### src/rtl/tdc_tap_pkg.sv
// Shared types and constants for the delay-line tap counter.
package tdc_tap_pkg;

  typedef enum logic [1:0] {
    IDLE,
    ARM,
    COUNT,
    HOLD
  } tap_state_e;

  localparam int unsigned ARM_CYC     = 3;
  localparam int unsigned ARM_CNT_W   = $clog2(ARM_CYC);
  localparam int unsigned SYNC_STAGES = 2;

endpackage

### src/rtl/tap_sync_mux.sv
// Synchronises the asynchronous tap bus, then picks one tap per channel
// through a registered mux.
module tap_sync_mux
  import tdc_tap_pkg::*;
#(
  parameter  int unsigned N_TAPS = 128,
  parameter  int unsigned N_CH   = 4,
  localparam int unsigned SEL_W  = $clog2(N_TAPS)
) (
  input  logic                  clk,
  input  logic                  rst_n,
  input  logic [N_TAPS-1:0]     taps,
  input  logic [N_CH*SEL_W-1:0] sel,
  output logic [N_CH-1:0]       tap_out
);

  logic [SYNC_STAGES-1:0][N_TAPS-1:0] sync_d, sync_q;
  logic [N_CH-1:0]                    mux_d, mux_q;

  always_comb begin
    sync_d    = sync_q;
    sync_d[0] = taps;
    for (int unsigned i = 1; i < SYNC_STAGES; i++) begin
      sync_d[i] = sync_q[i-1];
    end
    mux_d = '0;
    for (int unsigned k = 0; k < N_CH; k++) begin
      mux_d[k] = sync_q[SYNC_STAGES-1][sel[k*SEL_W +: SEL_W]];
    end
  end

  always_ff @(posedge clk) begin
    if (!rst_n) begin
      sync_q <= '0;
      mux_q  <= '0;
    end else begin
      sync_q <= sync_d;
      mux_q  <= mux_d;
    end
  end

  assign tap_out = mux_q;

endmodule

### src/rtl/tdc_tap_counter.sv
// Multi-channel gated tap counter: ARM/COUNT/HOLD measurement engine with
// saturating per-channel accumulators and a valid/ready result port.
module tdc_tap_counter
  import tdc_tap_pkg::*;
#(
  parameter  int unsigned N_TAPS = 128,
  parameter  int unsigned N_CH   = 4,
  parameter  int unsigned GATE_W = 24,
  parameter  int unsigned ACC_W  = 24,
  localparam int unsigned SEL_W  = $clog2(N_TAPS)
) (
  input  logic                  iCLK,
  input  logic                  iRESETn,
  input  logic [N_TAPS-1:0]     iTAPS,
  input  logic [N_CH*SEL_W-1:0] iSEL,
  input  logic [GATE_W-1:0]     iGATE_LEN,
  input  logic                  iEDGE_MODE,
  input  logic                  iCONT,
  input  logic                  iSTART,
  input  logic                  iABORT,
  output logic                  oBUSY,
  output logic                  oRES_VALID,
  input  logic                  iRES_READY,
  output logic [N_CH*ACC_W-1:0] oRES_DATA,
  output logic [N_CH-1:0]       oRES_OVF
);

  tap_state_e                    state_d, state_q;
  logic [ARM_CNT_W-1:0]          arm_cnt_d, arm_cnt_q;
  logic [GATE_W-1:0]             gate_cnt_d, gate_cnt_q;
  logic [N_CH*SEL_W-1:0]         sel_d, sel_q;
  logic [GATE_W-1:0]             gate_len_d, gate_len_q;
  logic                          edge_d, edge_q;
  logic                          cont_d, cont_q;
  logic [N_CH-1:0]               prev_d, prev_q;
  logic [N_CH-1:0][ACC_W-1:0]    acc_d, acc_q;
  logic [N_CH-1:0]               ovf_d, ovf_q;
  logic                          busy_d, busy_q;
  logic                          valid_d, valid_q;
  logic [N_CH-1:0]               tap_mux;
  logic [N_CH-1:0]               inc;
  logic                          latch;

  // The mux selects from the shadow copy so live iSEL changes never
  // disturb a measurement in progress.
  tap_sync_mux #(
    .N_TAPS (N_TAPS),
    .N_CH   (N_CH)
  ) u_sync_mux (
    .clk     (iCLK),
    .rst_n   (iRESETn),
    .taps    (iTAPS),
    .sel     (sel_q),
    .tap_out (tap_mux)
  );

  always_comb begin
    state_d    = state_q;
    arm_cnt_d  = arm_cnt_q;
    gate_cnt_d = gate_cnt_q;
    sel_d      = sel_q;
    gate_len_d = gate_len_q;
    edge_d     = edge_q;
    cont_d     = cont_q;
    prev_d     = prev_q;
    acc_d      = acc_q;
    ovf_d      = ovf_q;
    inc        = '0;
    latch      = 1'b0;

    case (state_q)
      IDLE: begin
        if (iSTART) begin
          state_d = ARM;
          latch   = 1'b1;
        end
      end
      ARM: begin
        acc_d     = '0;
        ovf_d     = '0;
        arm_cnt_d = arm_cnt_q + ARM_CNT_W'(1);
        if (arm_cnt_q == ARM_CNT_W'(ARM_CYC - 1)) begin
          prev_d     = tap_mux;
          gate_cnt_d = gate_len_q;
          state_d    = (gate_len_q != '0) ? COUNT : HOLD;
        end
      end
      COUNT: begin
        for (int unsigned k = 0; k < N_CH; k++) begin
          inc[k] = edge_q ? (tap_mux[k] ^ prev_q[k]) : tap_mux[k];
          if (inc[k]) begin
            if (&acc_q[k]) ovf_d[k] = 1'b1;
            else           acc_d[k] = acc_q[k] + ACC_W'(1);
          end
        end
        prev_d     = tap_mux;
        gate_cnt_d = gate_cnt_q - GATE_W'(1);
        if (gate_cnt_q == GATE_W'(1)) state_d = HOLD;
      end
      HOLD: begin
        if (iRES_READY) begin
          if (cont_q) begin
            state_d = ARM;
            latch   = 1'b1;
          end else begin
            state_d = IDLE;
          end
        end
      end
      default: state_d = IDLE;
    endcase

    if (latch) begin
      sel_d      = iSEL;
      gate_len_d = iGATE_LEN;
      edge_d     = iEDGE_MODE;
      cont_d     = iCONT;
      arm_cnt_d  = '0;
    end

    if (iABORT) state_d = IDLE;

    busy_d  = (state_d != IDLE);
    valid_d = (state_d == HOLD);
  end

  always_ff @(posedge iCLK) begin
    if (!iRESETn) begin
      state_q    <= IDLE;
      arm_cnt_q  <= '0;
      gate_cnt_q <= '0;
      sel_q      <= '0;
      gate_len_q <= '0;
      edge_q     <= 1'b0;
      cont_q     <= 1'b0;
      prev_q     <= '0;
      acc_q      <= '0;
      ovf_q      <= '0;
      busy_q     <= 1'b0;
      valid_q    <= 1'b0;
    end else begin
      state_q    <= state_d;
      arm_cnt_q  <= arm_cnt_d;
      gate_cnt_q <= gate_cnt_d;
      sel_q      <= sel_d;
      gate_len_q <= gate_len_d;
      edge_q     <= edge_d;
      cont_q     <= cont_d;
      prev_q     <= prev_d;
      acc_q      <= acc_d;
      ovf_q      <= ovf_d;
      busy_q     <= busy_d;
      valid_q    <= valid_d;
    end
  end

  assign oBUSY      = busy_q;
  assign oRES_VALID = valid_q;
  assign oRES_DATA  = acc_q;
  assign oRES_OVF   = ovf_q;

endmodule

### config.mk
export PLATFORM = asap7
export DESIGN_NAME = tdc_tap_counter
export DESIGN_NICKNAME = d
export VERILOG_FILES = /design/src/rtl/tdc_tap_pkg.sv /design/src/rtl/tap_sync_mux.sv /design/src/rtl/tdc_tap_counter.sv
export SDC_FILE = /design/constraint.sdc
export NUM_CORES = 1
export LEC_CHECK = 0
export BUFFER_PORTS_ARGS = -buffer_cell BUFx2_ASAP7_75t_R
export CORE_MARGIN = 0.75
export CORE_UTILIZATION = 50
export CORNER = TC
export CTS_CLUSTER_SIZE = 14
export DETAILED_ROUTE_END_ITERATION = 8
export PLACE_DENSITY = 0.8
export SLEW_MARGIN = 20
export SYNTH_ARGS = -nofsm -noshare
export SYNTH_HDL_FRONTEND = slang
export SYNTH_HIERARCHICAL = 1
export SYNTH_MINIMUM_KEEP_SIZE = 0
export SYNTH_SLANG_ARGS = --single-unit
### constraint.sdc
# times in ps, capacitances in fF
create_clock -name iCLK -period 350 [get_ports iCLK]
set_clock_uncertainty 20 [all_clocks]
set_input_delay 70 -clock iCLK [delete_from_list [all_inputs] [get_ports iCLK]]
set_output_delay 70 -clock iCLK [all_outputs]
set_load 5 [all_outputs]
==> results.toml <==
[floorplanning]
die_h_um = 27.4
io_pins = 289
start_util_pct = 50.5
rows = 95
die-area_um2 = 750
die_w_um = 27.4
core-area_um2 = 663

[critical_path]
worstPathArrival_ps = 410
end_kind = "register"
critical_path_class = "reg2reg"
r2r_setup_slack_ps = 3
critPathMaxStageDelay_ps = 56
crit_path_top_delay_cell = "DFFHQNx1"
start_kind = "register"
cp_cell_sequence = "INVx3 > BUFx6f > NAND2x1 > OA211x2 > OA21x2 > OA221x2 > OR4x1 > AO222x2"
path_buf_inv = 2
worst_ep_required_time_ps = 413
path_delay_family = "compound AO/OA/AOI/OAI gates"
worst-path-max-fanout = 20

[clock_tree]
clk_pin_slew_worst_paths_ps = 13
clockBufferDepth = 3
root_buffer = "BUFx8"
cts_tree = "built"
h-tree-depth = 2
cts_sinks = 448
clock_latency_ps = 95
numCtsBuffers = 37

[global_routing]
grt_start_max_net_pins = 159
grt.total_usage_pct = 12.5
grt_pass1_vias = 25000
grt_pass1_wl_um = 12400
gr-total-overflow = 0

[final_layout]
n_fill_cell = 3165
drive_above_1_share_pct = 46.5
nets = 3506
final_cells = 3557
areaGrowthSynthToFinish_pct = 18.9
antenna_cells = 0
fin_util_pct = 60.0

[place]
place_inst = 3198
hpwl_um = 5700
dpl_worst_slack_ps = 7.19
gp_congestion = 0.622
io_buffers = 288

[synth]
synth_most_common_cell = "DFFHQNx1"
yosys_warnings = 33
async_flop_share_pct = 0
synth_nets = 2891
synth_flop_cell = "DFFHQNx1"
ys_seq_area_share_pct = 39.0
ys_types = 41
synth_top_area_share_pct = 39.0
synth_seq_cells = 448
postSynthCellCount = 2704
synth_top_area_cell = "DFFHQNx1"
synthTopCellsByCount = "448 x DFFHQNx1, 396 x INVx1, 297 x AND2x2"
yosys-top-cells-area = "DFFHQNx1 39%, OA211x2 8.5%, AND2x2 7.8%, INVx1 5.2%, NAND2x1 5.0%"
avgSynthCellArea_um2 = 0.124
syn_area_um2 = 335

[flow_run]
cap_violations = 0

[worst_hold_path]
hold_class = "in2reg"

[timing]
post-route-period-util_pct = 99.2
slew_headroom_pct = 22.1
hold_viol = 0
slew_viol_final = 0
max_freq_ghz = 2.88
final.setup.tns_ps = 0
tightest_slew_ps = 249
post-route-min-period_ps = 347
timing.final.ws_setup_ps = 2.75
grt_setup_unrepaired = "false"
setup_viol = 0

[power_and_ir_drop]
irDropWorstVdd_uv = 4010
p_leak_nw = 389
power_density_mw_per_mm2 = 8580

[route]
routed_wl_um = 8070
dr.pass1.iters = 4
drc = 0
wire_per_inst_um = 2.27
drtIter0Drc = 957
viasPerCell = 7.44
vias = 26500
ant_nets = 0

[run_status]
status = "completed"
==> per-layer routing <==
metal / track usage, % / up-vias / wire [um]
M1: - / 10400 / -
M2: 26.7 / 13700 / 2690
M3: 27.3 / 1986 / 4120
M4: 3.32 / 333 / 937
M5: 3.24 / 6 / 311
M6: 0 / 2 / 5
M7: 0 / - / 3
==> layout by cell type (no fill, tap or decap), drive strengths merged <==
cell / count
OA211: 243
AO32: 30
OR4: 51
NAND2: 192
BUF: 797
AOI211: 5
NOR2: 137
NOR3: 13
INV: 402
DFFHQN: 448
AO221: 50
AO31: 8
OAI22: 2
AND2: 297
AO222: 4
NAND3: 2
OR5: 13
AO22: 1
OA222: 2
OAI21: 40
XNOR2: 4
AO21: 184
OA21: 117
AND5: 19
OR2: 28
AOI21: 14
OA221: 24
AOI22: 4
AND3: 65
AND4: 28
OR3: 95
==> metrics by stage <==
stage | total power [mW] | instance area [um2] | hold WS (ps)
global placement | 2.16 | 362 | 33.4
global route | 3.49 | 398 | 0.318
floorplan | 2.08 | 335 | 31.9
CTS | 3.41 | 396 | 1.48
finish | 3.42 | 398 | 6.00
detailed placement | 2.16 | 362 | 34.2
==> path summary, 6_finish.rpt <==
path | start | end | cells past startpoint
worst max-delay path | sel_q[21] | u_sync_mux/tap_out[3] | 8
worst min-delay path | iGATE_LEN[6] | gate_len_q[6] | 3
worst max register to register | sel_q[21] | u_sync_mux/tap_out[3] | 8
worst min register to register | u_sync_mux/sync_d[177] | u_sync_mux/sync_q[177] | 2
==> flip-flops by register name, summed over array words and instances (netlist names) <==
name,flops
edge_q,1
u_sync_mux/sync_q,128
cont_q,1
gate_len_q,24
sel_q,28
oRES_DATA,96
state_q,2
oRES_VALID,1
u_sync_mux/sync_d,128
arm_cnt_q,2
oRES_OVF,4
oBUSY,1
gate_cnt_q,24
u_sync_mux/tap_out,4
prev_q,4
==> worst register-to-register path, stage delays in order (launching register included) <==
cell	delay, ps
DFFHQNx1	56
INVx3	25
BUFx6f	39
NAND2x1	14
OA211x2	38
OA21x2	25
OA221x2	37
OR4x1	43
AO222x2	42
==> what timing repair did <==
action                                  CTS  global route
resized for setup                         0            20
hold buffers                            315             0
setup buffers                             0             3
hold endpoints to repair                191             0
endpoints found under the setup margin    0            15
==> cell families (layout without fill, tap and decap cells) <==
group / count (synthesis) / in the layout / share of synthesized area (%)
simple gates: 940 / 940 / 25.6
compound gates: 728 / 728 / 25.0
buf+inv: 584 / 1199 / 10.2
flops: 448 / 448 / 39.0
xor+xnor: 4 / 4 / 0.196
==> power breakdown <==
part / internal [mW] / switching [mW] / total (mW) / leakage [nW]
clock network: 0.677 / 0.534 / 1.21 / 18.0
registers: 1.58 / 0.0373 / 1.62 / 100
logic: 0.303 / 0.285 / 0.588 / 271
total: 2.56 / 0.857 / 3.42 / 389
==> cell type report <==
| cell class | instances | area, um2 | area share [%] |
|---|---|---|---|
| Sequential cell | 448 | 131 | 32.8 |
| Multi-Input combinational cell | 1672 | 170 | 42.8 |
| Clock inverter | 2 | 0.292 | 0.0732 |
| Timing Repair Buffer | 760 | 61.2 | 15.4 |
| Inverter | 400 | 17.7 | 4.45 |
| Tap cell | 238 | 6.94 | 1.74 |
| Clock buffer | 37 | 11.1 | 2.80 |
No activity file was read; power rests on OpenSTA's default activity.
